### config.mk
export PLATFORM = asap7
export DESIGN_NAME = hamming_secded_codec
export DESIGN_NICKNAME = d
export VERILOG_FILES = /design/src/rtl/hamming_secded_codec.sv
export SDC_FILE = /design/constraint.sdc
export NUM_CORES = 1
export LEC_CHECK = 0
export BUFFER_PORTS_ARGS = -buffer_cell BUFx2_ASAP7_75t_R
export CAP_MARGIN = 10
export CORE_ASPECT_RATIO = 1.2
export CORE_MARGIN = 1
export CORE_UTILIZATION = 52
export CORNER = BC
export DETAILED_ROUTE_END_ITERATION = 8
export PLACE_DENSITY = 0.84
export SYNTH_ARGS = -nofsm -noshare
export SYNTH_HDL_FRONTEND = slang
export SYNTH_SLANG_ARGS = --single-unit
### constraint.sdc
# times in ps, capacitances in fF
create_clock -name clk -period 219 [get_ports clk]
set_clock_uncertainty 5 [all_clocks]
set_input_delay 65.7 -clock clk [delete_from_list [all_inputs] [get_ports clk]]
set_output_delay 65.7 -clock clk [all_outputs]
set_load 5 [all_outputs]
### src/rtl/hamming_secded_codec.sv
// Two-stage pipelined Hamming SECDED codec: per-word encode or decode with
// single-error correction, double-error detection and saturating error counters.
module hamming_secded_codec #(
  parameter int unsigned DATA_W = 11,
  parameter int unsigned PAR_W  = 4,
  parameter int unsigned CNT_W  = 16
) (
  input  logic                    clk,
  input  logic                    rst_n,
  input  logic                    in_valid,
  output logic                    in_ready,
  input  logic                    in_mode,
  input  logic [DATA_W+PAR_W:0]   in_data,
  output logic                    out_valid,
  input  logic                    out_ready,
  output logic [DATA_W+PAR_W:0]   out_data,
  output logic                    out_mode,
  output logic                    out_err_single,
  output logic                    out_err_double,
  output logic [PAR_W-1:0]        out_syndrome,
  input  logic                    clr_cnt,
  output logic [CNT_W-1:0]        corr_cnt,
  output logic [CNT_W-1:0]        uncorr_cnt
);

  localparam int unsigned N      = DATA_W + PAR_W;
  localparam int unsigned CODE_W = N + 1;

  if ((32'd1 << PAR_W) < DATA_W + PAR_W + 1) begin : g_param_check
    $error("hamming_secded_codec: PAR_W too small for DATA_W");
  end

  function automatic logic is_pow2(input int unsigned i);
    return ((i & (i - 32'd1)) == 32'd0);
  endfunction

  function automatic logic [PAR_W-1:0] syndrome_f(input logic [N-1:0] cw);
    logic [PAR_W-1:0] s;
    s = '0;
    for (int unsigned i = 1; i <= N; i++) begin
      if (cw[i-1]) s = s ^ PAR_W'(i);
    end
    return s;
  endfunction

  // Data bits occupy the non-power-of-two positions, LSB first.
  function automatic logic [N-1:0] place_f(input logic [DATA_W-1:0] d);
    logic [N-1:0] cw;
    int unsigned  k;
    cw = '0;
    k  = 0;
    for (int unsigned i = 1; i <= N; i++) begin
      if (!is_pow2(i) && k < DATA_W) begin
        cw[i-1] = d[k];
        k++;
      end
    end
    return cw;
  endfunction

  function automatic logic [DATA_W-1:0] extract_f(input logic [N-1:0] cw);
    logic [DATA_W-1:0] d;
    int unsigned       k;
    d = '0;
    k = 0;
    for (int unsigned i = 1; i <= N; i++) begin
      if (!is_pow2(i) && k < DATA_W) begin
        d[k] = cw[i-1];
        k++;
      end
    end
    return d;
  endfunction

  // With check positions still zero, the syndrome bits are exactly the check bits.
  function automatic logic [CODE_W-1:0] encode_f(input logic [DATA_W-1:0] d);
    logic [N-1:0]     cw;
    logic [PAR_W-1:0] s;
    cw = place_f(d);
    s  = syndrome_f(cw);
    for (int unsigned k = 0; k < PAR_W; k++) begin
      if ((32'd1 << k) <= N) cw[(32'd1 << k) - 32'd1] = s[k];
    end
    return {^cw, cw};
  endfunction

  logic                adv;
  logic                s1_valid_q, s1_mode_q;
  logic [CODE_W-1:0]   s1_data_q;
  logic                out_valid_q, out_mode_q, err_single_q, err_double_q;
  logic [CODE_W-1:0]   out_data_q, out_data_d;
  logic [PAR_W-1:0]    syndrome_q, syndrome_d;
  logic                err_single_d, err_double_d;
  logic [CNT_W-1:0]    corr_cnt_q, uncorr_cnt_q;
  logic [PAR_W-1:0]    syn;
  logic                par;
  logic [N-1:0]        fixed;
  logic [CODE_W-1:0]   flip;

  assign adv      = !out_valid_q || out_ready;
  assign in_ready = adv;

  // Stage-2 result from the stage-1 word.
  always_comb begin
    syn          = syndrome_f(s1_data_q[N-1:0]);
    par          = ^s1_data_q;
    fixed        = s1_data_q[N-1:0];
    flip         = CODE_W'(1) << syn;
    out_data_d   = '0;
    err_single_d = 1'b0;
    err_double_d = 1'b0;
    syndrome_d   = '0;
    if (!s1_mode_q) begin
      out_data_d = encode_f(s1_data_q[DATA_W-1:0]);
    end else begin
      syndrome_d = syn;
      if (par) begin
        // syn == 0 means only the overall-parity bit flipped; flip[N:1] is then zero.
        if (32'(syn) <= N) begin
          fixed        = fixed ^ flip[N:1];
          err_single_d = 1'b1;
        end else begin
          err_double_d = 1'b1;
        end
      end else if (syn != '0) begin
        err_double_d = 1'b1;
      end
      out_data_d = CODE_W'(extract_f(fixed));
    end
  end

  always_ff @(posedge clk or negedge rst_n) begin
    if (!rst_n) begin
      s1_valid_q   <= 1'b0;
      s1_mode_q    <= 1'b0;
      s1_data_q    <= '0;
      out_valid_q  <= 1'b0;
      out_mode_q   <= 1'b0;
      out_data_q   <= '0;
      err_single_q <= 1'b0;
      err_double_q <= 1'b0;
      syndrome_q   <= '0;
    end else if (adv) begin
      s1_valid_q   <= in_valid;
      s1_mode_q    <= in_mode;
      s1_data_q    <= in_data;
      out_valid_q  <= s1_valid_q;
      out_mode_q   <= s1_mode_q;
      out_data_q   <= out_data_d;
      err_single_q <= err_single_d;
      err_double_q <= err_double_d;
      syndrome_q   <= syndrome_d;
    end
  end

  // Saturating error statistics; clear wins over a same-cycle increment.
  always_ff @(posedge clk or negedge rst_n) begin
    if (!rst_n) begin
      corr_cnt_q   <= '0;
      uncorr_cnt_q <= '0;
    end else if (clr_cnt) begin
      corr_cnt_q   <= '0;
      uncorr_cnt_q <= '0;
    end else if (out_valid_q && out_ready) begin
      if (err_single_q && corr_cnt_q != '1)   corr_cnt_q   <= corr_cnt_q + CNT_W'(1);
      if (err_double_q && uncorr_cnt_q != '1) uncorr_cnt_q <= uncorr_cnt_q + CNT_W'(1);
    end
  end

  assign out_valid      = out_valid_q;
  assign out_data       = out_data_q;
  assign out_mode       = out_mode_q;
  assign out_err_single = err_single_q;
  assign out_err_double = err_double_q;
  assign out_syndrome   = syndrome_q;
  assign corr_cnt       = corr_cnt_q;
  assign uncorr_cnt     = uncorr_cnt_q;

endmodule

Word-level counts from Yosys, hierarchy flattened
Cells that the tools add are included.
{ "classes": {"n_addsub": 2, "mul": 0, "div_mod_pow": 0, "n_lt_le_gt_ge": 0, "n_eq_ne": 2, "n_shift": 1, "n_mux": 51, "n_bitwise": 25, "reduce_logical": 13} }
{ "op_table": {"columns": ["operator", "n"], "rows": [
  ["two-way mux 16 bit", 7],
  ["two-way mux 4 bit", 27],
  ["adder 16 x 1 -> 16 bit, second input constant", 2],
  ["!= test 16 bit, second input constant", 2],
  ["inverter 3 bit", 8],
  ["inverter 2 bit", 11],
  ["two-way mux 3 bit", 7],
  ["parity 16 bit", 1],
  ["<< shifter 1 x 4 -> 16 bit, first input constant", 1],
  ["two-way mux 15 bit", 1],
  ["parity 15 bit", 1],
  ["bitwise XOR 15 bit", 1],
  ["inverter 4 bit", 2],
  ["two-way mux 1 bit", 6],
  ["two-way mux 2 bit", 3],
  ["nonzero test 2 bit", 3],
  ["AND reduction 2 bit", 2],
  ["nonzero test 4 bit", 1],
  ["logical AND 1 bit", 3],
  ["inverter 1 bit, first input constant", 3],
  ["zero test 1 bit", 1],
  ["logical OR 1 bit", 1]
]} }
{ "word_totals": {"reg_bits": 74, "latch_bits": 0, "ramBits": 0, "mem_bits_ro": 0, "inputBits": 22, "out_inout_bits": 57, "word_cells": 105, "n_memories": 0} }

Longest topological paths before layout
Gate-level depths: netlist of the first run.
{ "logic_depth": {"depth_word": 34, "ltp_mapped": 8, "mapped_depth_nobuf": 7} }

Worst setup path after synthesis of the first run
OpenSTA, ideal clock, no wires.
{ "synth_path": {"path_type": "flip-flop to flip-flop", "from": "register s1_data_q[5]", "to": "register out_data_q[0] (netlist: out_data[0])", "setup_ps": 14.7, "arrival_time_ps": 227.6, "required_time_ps": 199.3, "path_slack_ps": -28.2, "stages_incl_launch_ff": 8, "cell_sequence": "DFFASRHQNx1 XNOR2x2 XOR2x2 XNOR2x2 XNOR2x2 XNOR2x1 AND5x1 OR3x1"} }
{ "synth_via": {"elab_chain_len": 19, "word_cells_on_any_way": 22, "cone_classes": "shift: 1; mux: 12; bitwise: 8; reduce/logical: 1"} }
{ "synth_lines": {"columns": ["item", "line_no", "source"], "rows": [
  ["start, declared", "89", "logic [CODE_W-1:0] s1_data_q;"],
  ["start signal, assigned", "146", "s1_data_q <= in_data;"],
  ["two-way mux 3 bit", "41", "if (cw[i-1]) s = s ^ PAR_W'(i);"],
  ["inverter 3 bit (no source line)", null, null],
  ["two-way mux 3 bit", "41", null],
  ["two-way mux 4 bit (2 in a row)", "41", null],
  ["inverter 2 bit (no source line) or two-way mux 4 bit (tied branches)", null, null],
  ["two-way mux 4 bit", "41", null],
  ["inverter 3 bit (no source line) or inverter 2 bit (tied branches)", null, null],
  ["two-way mux 4 bit", "41", null],
  ["(+2 left out)", null, null],
  ["inverter 3 bit (no source line)", null, null],
  ["two-way mux 4 bit", "41", null],
  ["inverter 4 bit (no source line)", null, null],
  ["two-way mux 4 bit", "41", null],
  ["<< shifter 1 x 4 -> 16 bit", "108", "flip = CODE_W'(1) << syn;"],
  ["bitwise XOR 15 bit", "120", "fixed = fixed ^ flip[N:1];"],
  ["two-way mux 15 bit *", "117", "if (par) begin"],
  ["two-way mux 16 bit *", "113", "if (!s1_mode_q) begin"],
  ["end signal, assigned", "149", "out_data_q <= out_data_d;"],
  ["end, declared", "91", "logic [CODE_W-1:0] out_data_q, out_data_d;"]
]} }
Mark *: on every way between the ends. The rest lies on a longest branch, timed or not.
A chain may end at the register's enable or synchronous reset.

Final worst setup path of the first run
{ "layout_path": {"from": "register s1_data_q[10]", "to": "register out_data_q[7] (netlist: out_data[7])"} }
{ "layout_via": {"elab_chain_len": 13, "word_cells_on_any_way": 16, "cone_classes": "shift: 1; mux: 9; bitwise: 5; reduce/logical: 1"} }
{ "layout_lines": {"columns": ["item", "line_no"], "rows": [
  ["two-way mux 4 bit", "41"],
  ["inverter 2 bit (no source line)", null],
  ["two-way mux 4 bit", "41"],
  ["inverter 3 bit (no source line)", null],
  ["two-way mux 4 bit", "41"],
  ["inverter 3 bit (no source line)", null],
  ["two-way mux 4 bit", "41"],
  ["inverter 4 bit (no source line)", null],
  ["two-way mux 4 bit", "41"],
  ["<< shifter 1 x 4 -> 16 bit", "108"],
  ["bitwise XOR 15 bit", "120"],
  ["two-way mux 15 bit", "117"],
  ["two-way mux 16 bit *", "113"]
]} }
Mark *: on every way between the ends. The rest lies on a longest branch, timed or not. The select of a mux whose other input is x is not followed.

==> run metrics, run 1 <==
TritonCTS clock tree=done; clock power share=14.9%; Seq/Total Area, Yosys=42.5%; worst setup margin=-22.5 ps; Final Slew Violations=0; Wirelength per Cell=1.73 um; Final GP Congestion=0.550; Synth Instances=456; Setup TNS=-213 ps; global-route wire length before repair=2240 um; via count of the first global-routing pass=4,754; die footprint=176 um^2; Root Driver=BUFx4; Post-Syn Area=65.9 um^2; final setup vio count=15; vias after detailed routing=5,027; area delta synth->final=34.1%; YS warnings=1; status=complete, but fails checks; Crit-path slowest cell=DFFASRHQNx1; CP arrival=271 ps; relative slew slack=76.8%; Mean Syn Cell Area=0.145 um^2; total chip power=2400 uW; DRC viols=0; nets@finish=737; site row count=45; register share of total power=22.3%; die height=14.3 um; FF-to-FF End=out_data[7]; Reg2Reg Depth=7; core area=124 um^2; leading area contributor after synthesis=DFFASRHQNx1; Critical Path RT=248 ps; initial drt markers=83; FF+latch count, synth=74; P_int=1440 uW; crit-path cells=XNOR2x1, XNOR2x2, XOR2x2, AND2x2, OA211x2, XNOR2x1, OA222x2; multi-input logic area=33.6 um^2; failing checks=setup timing; starting density of the core=53.2%; WS Path Type=reg2reg; DP Wirelength=1080 um; HP Class=in2async; Filler Cells Inserted=593; clk buf depth=2; max cap viols=0; area share of the largest cell type after synthesis=42.5%; post-synthesis async set-or-reset flop share=100%; Final min period=242 ps; synth cell count leaders=74 x DFFASRHQNx1, 63 x INVx1, 39 x AND3x1; Die W=12.3 um; placed insts=766; CP peak stage delay=55 ps; RSZ-0062 raised after global routing=yes; most numerous cell in the Yosys netlist=DFFASRHQNx1; total CTS buffers=9; GRT Util Overall=9.75%; final hold vios=0; CP Capture Type=register; Cell Count, Final, Fillers Out=810; top cells by area, synth=DFFASRHQNx1 43%, XNOR2x2 9.2%, AND3x1 5.2%; Net Sw Power=954 uW; routed wire length=1400 um; R2R Setup Slk=-23 ps; sequential cell area=28.1 um^2; crit-path max FO=5; maximum VDD drop=0.00818 V; Antenna Cells=0; switch share=39.8%; Comb power frac=62.8%; Critical R2R Launch=s1_data_q[10]; final core utilization=71.3%; share of layout cells above drive strength 1=42.9%; drt pass-1 iters=3; total global routing overflow=0; clock-pin slew on the worst setup and hold paths=18 ps; Setup WS pre-CTS=-23.4 ps; post-synth cell types=32; post-route ant nets=0; Critical Path Most Common Cell=XNOR2x1; number of H-tree levels=3; Power per Cell Area=27,100 mW/mm^2; CTS Sinks=74; Tightest Pin Transition=74.2 ps; Vias/cell=6.21; I/O Buffers=78; fin crit share=110%; IO Pins=79; hold_buf cts=0; Peak Freq=4140 MHz; Clk Latency, worst-skew pair=47 ps; ys flop type=DFFASRHQNx1; largest net degree at the start of global routing=39; Leakage Power=0.0520 uW; Worst setup SP type=register
## cells in the final DEF (no fill, tap or decap), types with 8 or more instances in the layout
cell type and n:
BUFx3 116, BUFx2 77, DFFASRHQNx1 74, TIEHIx1 74, INVx1 61, XNOR2x2 38
AND3x1 37, OR3x1 32, AO21x1 26, NAND2x1 21, NOR2x1 18, XNOR2x1 15
OAI21x1 13, AND2x2 13, XOR2x2 13, OR4x1 9, OR2x2 9, BUFx4 9
AOI21x1 8
## timing repair
item                                    CTS  global route
pin swaps                                33            33
resized for setup                         3             7
endpoints found under the setup margin   16            31
cloned                                    1             0
setup buffers                            16            11
## flip-flops by register name, summed over array words and instances, names as in the netlist
register / flops
out_err_double: 1
corr_cnt: 16
uncorr_cnt: 16
out_mode: 1
s1_data_q: 16
out_data: 16
out_valid: 1
s1_mode_q: 1
out_syndrome: 4
s1_valid_q: 1
out_err_single: 1
## how the worst max path moves through the flow
| stage | endpoint | slack (ps) | start | cells after the start |
|---|---|---|---|---|
| final | out_data[7] | -23 | s1_data_q[10] | 7 |
| after floorplan | out_data[0] | -24 | s1_data_q[5] | 7 |
| after global routing | out_data[7] | -27 | s1_data_q[10] | 7 |
| after detailed placement | out_data[1] | -23 | s1_data_q[12] | 7 |
| after CTS | out_data[7] | -20 | s1_data_q[6] | 7 |
| after global placement | out_data[1] | -21 | s1_data_q[12] | 7 |
## critical path, delay by kind of cell, from the launching register on
family                    cells  cell delay (ps)
AOI/OAI and AO/OA             2               46
and+or+nand+nor               1               17
DFF                           1               55
xor gates and xnor gates      4              104
## cells by family after synthesis
logic type	share of synthesized area (%)
AOI/OAI and AO/OA	12.5
xor gates and xnor gates	16.1
buffers and inverters	7.32
DFF	42.5
other	0.0663
and+or+nand+nor	21.5
## cell type report
type | count | share of cell area [%]
well taps | 90 | 2.97
repair buffers | 197 | 18.5
multi-input cells | 296 | 38.0
clock inverters | 5 | 0.478
inverters | 63 | 3.15
flip-flops and latches | 74 | 31.7
tie cells | 74 | 3.66
clock buffers | 11 | 1.50
## through the flow
stage	instance area [um^2]	hold WS [ps]
finish	88.4	3.91
floorplan	69.3	31.9
detailed placement	83.7	33.2
global placement	83.7	33.2
CTS	87.1	3.39
global route	88.4	1.34
## power groups by stage
stage               Combinational, uW  Clock, uW  Sequential, uW
floorplan                        1010          0             539
global placement                 1390          0             547
detailed placement               1410          0             549
CTS                              1470        359             536
global route                     1550        375             539
finish                           1500        357             535
## routing by layer
metal	track usage, %	share of wire [%]	vias to the layer above	wire (um)
M4	2.42	9.5	43	133
M2	20.1	31	2765	440
M5	2.57	2.4	0	34
M1	-	-	1925	-
M7	0	0	-	0
M3	22.0	56	294	791
M6	0	0	0	0
(Power assumes the default switching activity.)
==> run 2, diff against run 1 <==
--- a/config.mk
+++ b/config.mk
@@ -6,12 +6,13 @@
 export NUM_CORES = 1
 export LEC_CHECK = 0
 export BUFFER_PORTS_ARGS = -buffer_cell BUFx2_ASAP7_75t_R
-export CAP_MARGIN = 10
+export CAP_MARGIN = 40
 export CORE_ASPECT_RATIO = 1.2
 export CORE_MARGIN = 1
 export CORE_UTILIZATION = 52
 export CORNER = BC
 export DETAILED_ROUTE_END_ITERATION = 8
+export MAX_ROUTING_LAYER = M5
 export PLACE_DENSITY = 0.84
 export SYNTH_ARGS = -nofsm -noshare
 export SYNTH_HDL_FRONTEND = slang
==> run metrics, run 2 (synthesized netlist as in run 1, its figures left out) <==
Worst setup SP type=register; global-route wire length before repair=2240 um; crit-path max FO=5; core area=124 um^2; number of H-tree levels=3; CP Depth=7; area delta synth->final=33.4%; die height=14.3 um; Final min period=245 ps; final core utilization=70.9%; HP Class=in2async; Root Driver=BUFx4; nets@finish=732; DRC viols=0; vias after detailed routing=5,011; Crit-path slowest cell=DFFASRHQNx1; I/O Buffers=78; Bufs and invs on worst path=0; clock-pin slew on the worst setup and hold paths=19 ps; final setup vio count=14; RSZ-0062 raised after global routing=yes; total global routing overflow=0; via count of the first global-routing pass=4,768; relative slew slack=76.2%; leading cell type in the layout, fill and taps excluded=BUFx3; Die W=12.3 um; CP top delay family=XOR/XNOR gates; Critical Path RT=248 ps; failing checks=setup timing; Vias/cell=6.22; commonest non-fill, non-tap cells in the layout=111 x BUFx3, 77 x BUFx2, 74 x DFFASRHQNx1, 74 x TIEHIx1, 61 x INVx1; total CTS buffers=9; share of layout cells above drive strength 1=42.7%; Wirelength per Cell=1.74 um; initial drt markers=77; WS Path Type=reg2reg; IO Pins=79; Final GP Congestion=0.584; Placed Area=83.6 um^2; GRT busiest layer=M3; largest net degree at the start of global routing=39; clk buf depth=2; status=complete, but fails checks; Final Slew Violations=0; crit-path cells=XNOR2x1, XNOR2x2, XOR2x2, AND2x2, OA211x2, XNOR2x1, OA222x2; grt M2 use=20.5%; Peak Freq=4090 MHz; drt pass-1 iters=4; TritonCTS clock tree=done; CP arrival=274 ps; Critical Path Most Common Cell=XNOR2x1; CP peak stage delay=56 ps; M4 Usage GRT=2.53%; Tightest Pin Transition=76.1 ps; maximum VDD drop=0.00930 V; Power per Cell Area=27,200 mW/mm^2; Clk Latency, worst-skew pair=48 ps; starting density of the core=53.2%; sequential cell area=28.1 um^2; GRT Util Overall=12.7%; CTS Sinks=74; site row count=45; Leakage Power=0.0517 uW; multi-input logic area=33.6 um^2; design area=87.9 um^2; DP Wirelength=1100 um; final hold vios=0; max cap viols=0; routed wire length=1400 um; worst setup margin=-25.6 ps; Antenna Cells=0; die footprint=176 um^2; Filler Cells Inserted=611; CP Capture Type=register; fin crit share=112%; Reg2Reg Depth=7; post-route ant nets=0; M3 usage=21.8%
## run 2: cell types whose count changed in the layout (fill, tap and decap cells not counted), sizes merged
cell	previous run	this run
BUF	208	203
## run 2: what timing repair did
item                                    in CTS  in global routing
setup buffers                               13                 10
pin swaps                                   33                 20
endpoints found under the setup margin      16                 29
hold buffers                                 0                  0
resized for setup                            3                  8
cloned                                       1                  0
## run 2: worst paths after layout
path                         startpoint             to  slack, ps
hold reg to reg              s1_valid_q      out_valid         31
max in group asynchronous         rst_n   out_data[14]        156
setup / recovery           s1_data_q[6]    out_data[7]        -26
setup reg to reg           s1_data_q[6]    out_data[7]        -26
hold / removal                    rst_n    corr_cnt[7]          5
min in group clk            in_data[13]  s1_data_q[13]         23
## run 2: area by class of cell
type | instances | share of cell area (%)
timing repair buffer | 192 | 18.1
sequential | 74 | 31.9
clock inverter | 5 | 0.481
clock buffer | 11 | 1.51
tie | 74 | 3.68
multi-input combinational | 296 | 38.2
inverter | 63 | 3.17
tap | 90 | 2.98
## run 2: where the power goes
group,internal [uW],leakage (uW),total (uW),switching [uW]
Clock,164,0.00138,356,193
Combinational,797,0.0423,1500,703
Sequential,479,0.00801,534,55.6
## run 2: metal layers
metal  share of wire, %  wire length, um  vias to the layer above
M7                    0                0                        -
M6                    0                0                        0
M5                  2.4               34                        0
M4                  9.6              135                       43
M3                   56              785                      296
M2                   32              449                     2755
M1                    -                -                     1917
## run 2: stage by stage
step,instances,TNS (ps),power [uW],setup slack [ps],hold slack (ps)
final,805,-239,2390,-25.6,4.78
after global placement,765,-223,1940,-20.5,33.2
after CTS,795,-217,2340,-23.7,3.62
after detailed placement,765,-285,1960,-23.5,33.4
after global routing,805,-298,2450,-27.5,2.17
after floorplan,529,-183,1550,-24.1,31.9
## run 2: worst reg2reg max path: stages (launching register included)
cell and delay (ps):
DFFASRHQNx1 56, XNOR2x1 28, XNOR2x2 31, XOR2x2 30, AND2x2 17, OA211x2 22
XNOR2x1 16, OA222x2 25
==> run 3, diff against run 2 <==
==> constraint.sdc (replaced) <==
# times in ps, capacitances in fF
create_clock -name clk -period 219 [get_ports clk]
set_clock_uncertainty 5 [all_clocks]
set_input_delay 54.75 -clock clk [delete_from_list [all_inputs] [get_ports clk]]
set_output_delay 54.75 -clock clk [all_outputs]
set_load 5 [all_outputs]
==> run metrics, run 3 (synthesized netlist as in run 1, its figures left out) <==
status=complete, but fails checks; failing checks=setup timing; core area=124 um^2; Power per Cell Area=27,600 mW/mm^2; site row count=45; TritonCTS clock tree=done; total CTS buffers=9; Final GP Congestion=0.553; R2R Setup Slk=-29 ps; CTS Sinks=74; die footprint=176 um^2; final setup vio count=18; Critical R2R Launch=s1_data_q[12]; Antenna Cells=0; leading cell type in the layout, fill and taps excluded=BUFx3; clk buf depth=2; hold_buf cts=0; clock-pin slew on the worst setup and hold paths=18 ps; area delta synth->final=31.1%; global-route wire length before repair=2190 um; Vias/cell=6.14; CP Capture Type=register; total chip power=2380 uW; WS Path Type=reg2reg; Worst setup SP type=register; Wirelength per Cell=1.72 um; RSZ-0062 raised after global routing=yes; FF-to-FF End=out_data[1]; total global routing overflow=0; initial drt markers=97; final core utilization=69.7%; Critical Path RT=248 ps; relative slew slack=41.1%; vias after detailed routing=4,828; largest net degree at the start of global routing=75; I/O Buffers=78; nets@finish=713; DRC viols=0; Root Driver=BUFx4; Leakage Power=0.0496 uW; Die W=12.3 um; placed insts=757; IO Pins=79; hold_ws=9.90 ps; share of layout cells above drive strength 1=40.9%; Final min period=248 ps; starting density of the core=53.2%; Clk Latency, worst-skew pair=48 ps; drt pass-1 iters=4; CP arrival=277 ps; Peak Freq=4040 MHz; maximum VDD drop=0.00929 V; Tightest Pin Transition=189 ps; max cap viols=0; Reg2Reg Depth=7; Setup WS pre-CTS=-23.2 ps; Cell Count, Final, Fillers Out=786; HP Class=in2async; fin crit share=113%; die height=14.3 um; post-route ant nets=0; final hold vios=0; number of H-tree levels=3; Final Slew Violations=0; commonest non-fill, non-tap cells in the layout=91 x BUFx3, 79 x BUFx2, 74 x DFFASRHQNx1, 74 x TIEHIx1, 61 x INVx1; via count of the first global-routing pass=4,696; crit-path max FO=7; worst setup margin=-28.8 ps; GRT Util Overall=12.4%; routed wire length=1360 um; DP Wirelength=1060 um
[run 3: cell types whose count changed in the layout (fill, tap and decap cells not counted)]
cell	before	now
BUFx3	111	91
BUFx8	1	2
AND3x1	37	36
AO21x2	4	3
BUFx2	77	79
AND3x4	2	3
AO22x2	1	0
AO22x1	3	4
INVx5	2	1
INVx3	3	2
AO21x1	24	25
[run 3: layout make-up]
type,count,area (um^2)
tap,90,2.62
multi-input combinational,296,33.7
clock buffer,13,1.57
timing repair buffer,173,14.2
fill,617,37.6
inverter,63,2.78
tie,74,3.24
clock inverter,3,0.248
sequential,74,28.1
[run 3: how the worst max path moves through the flow]
| stage | startpoint | to | slack, ps | depth (start not counted) |
|---|---|---|---|---|
| after floorplan | s1_data_q[5] | out_data[0] | -24 | 7 |
| after global placement | s1_data_q[12] | out_data[1] | -21 | 7 |
| after detailed placement | s1_data_q[12] | out_data[1] | -23 | 7 |
| after CTS | s1_data_q[12] | out_data[1] | -24 | 7 |
| after global routing | s1_data_q[12] | out_data[1] | -30 | 7 |
| final | s1_data_q[12] | out_data[1] | -29 | 7 |
[run 3: where the power goes]
part           internal (uW)  switching (uW)  total, uW
clock network            184             184        367
registers                480            56.1        536
logic                    781             698       1480
[run 3: repair_timing]
action                     in CTS  in global routing
hold endpoints to repair        0                  0
setup endpoints to repair      18                 32
cloned                          1                  0
pin swaps                      19                 19
setup buffers                   8                  5
gates resized for setup         2                  7
[run 3: routing by layer]
layer / routed length (um) / vias up / part of all wire (%) / track usage (%)
M1: - / 1877 / - / -
M2: 445 / 2639 / 33 / 19.5
M3: 762 / 274 / 56 / 21.9
M4: 121 / 38 / 8.9 / 2.48
M5: 26 / 0 / 1.9 / 2.02
M6: 0 / 0 / 0 / -
M7: 0 / - / 0 / -
[run 3: critical path, cell delays in order (launching register included)]
cell and delay (ps):
DFFASRHQNx1 53, XNOR2x2 33, XOR2x2 27, XNOR2x2 32
OR3x1 23, AO21x1 18, XOR2x2 24, AO222x2 17
[run 3: through the flow]
step	instance area, um^2	TNS (ps)
floorplan	69.2	-183
global placement	82.8	-180
detailed placement	82.8	-231
CTS	85.6	-227
global route	86.4	-342
finish	86.4	-258
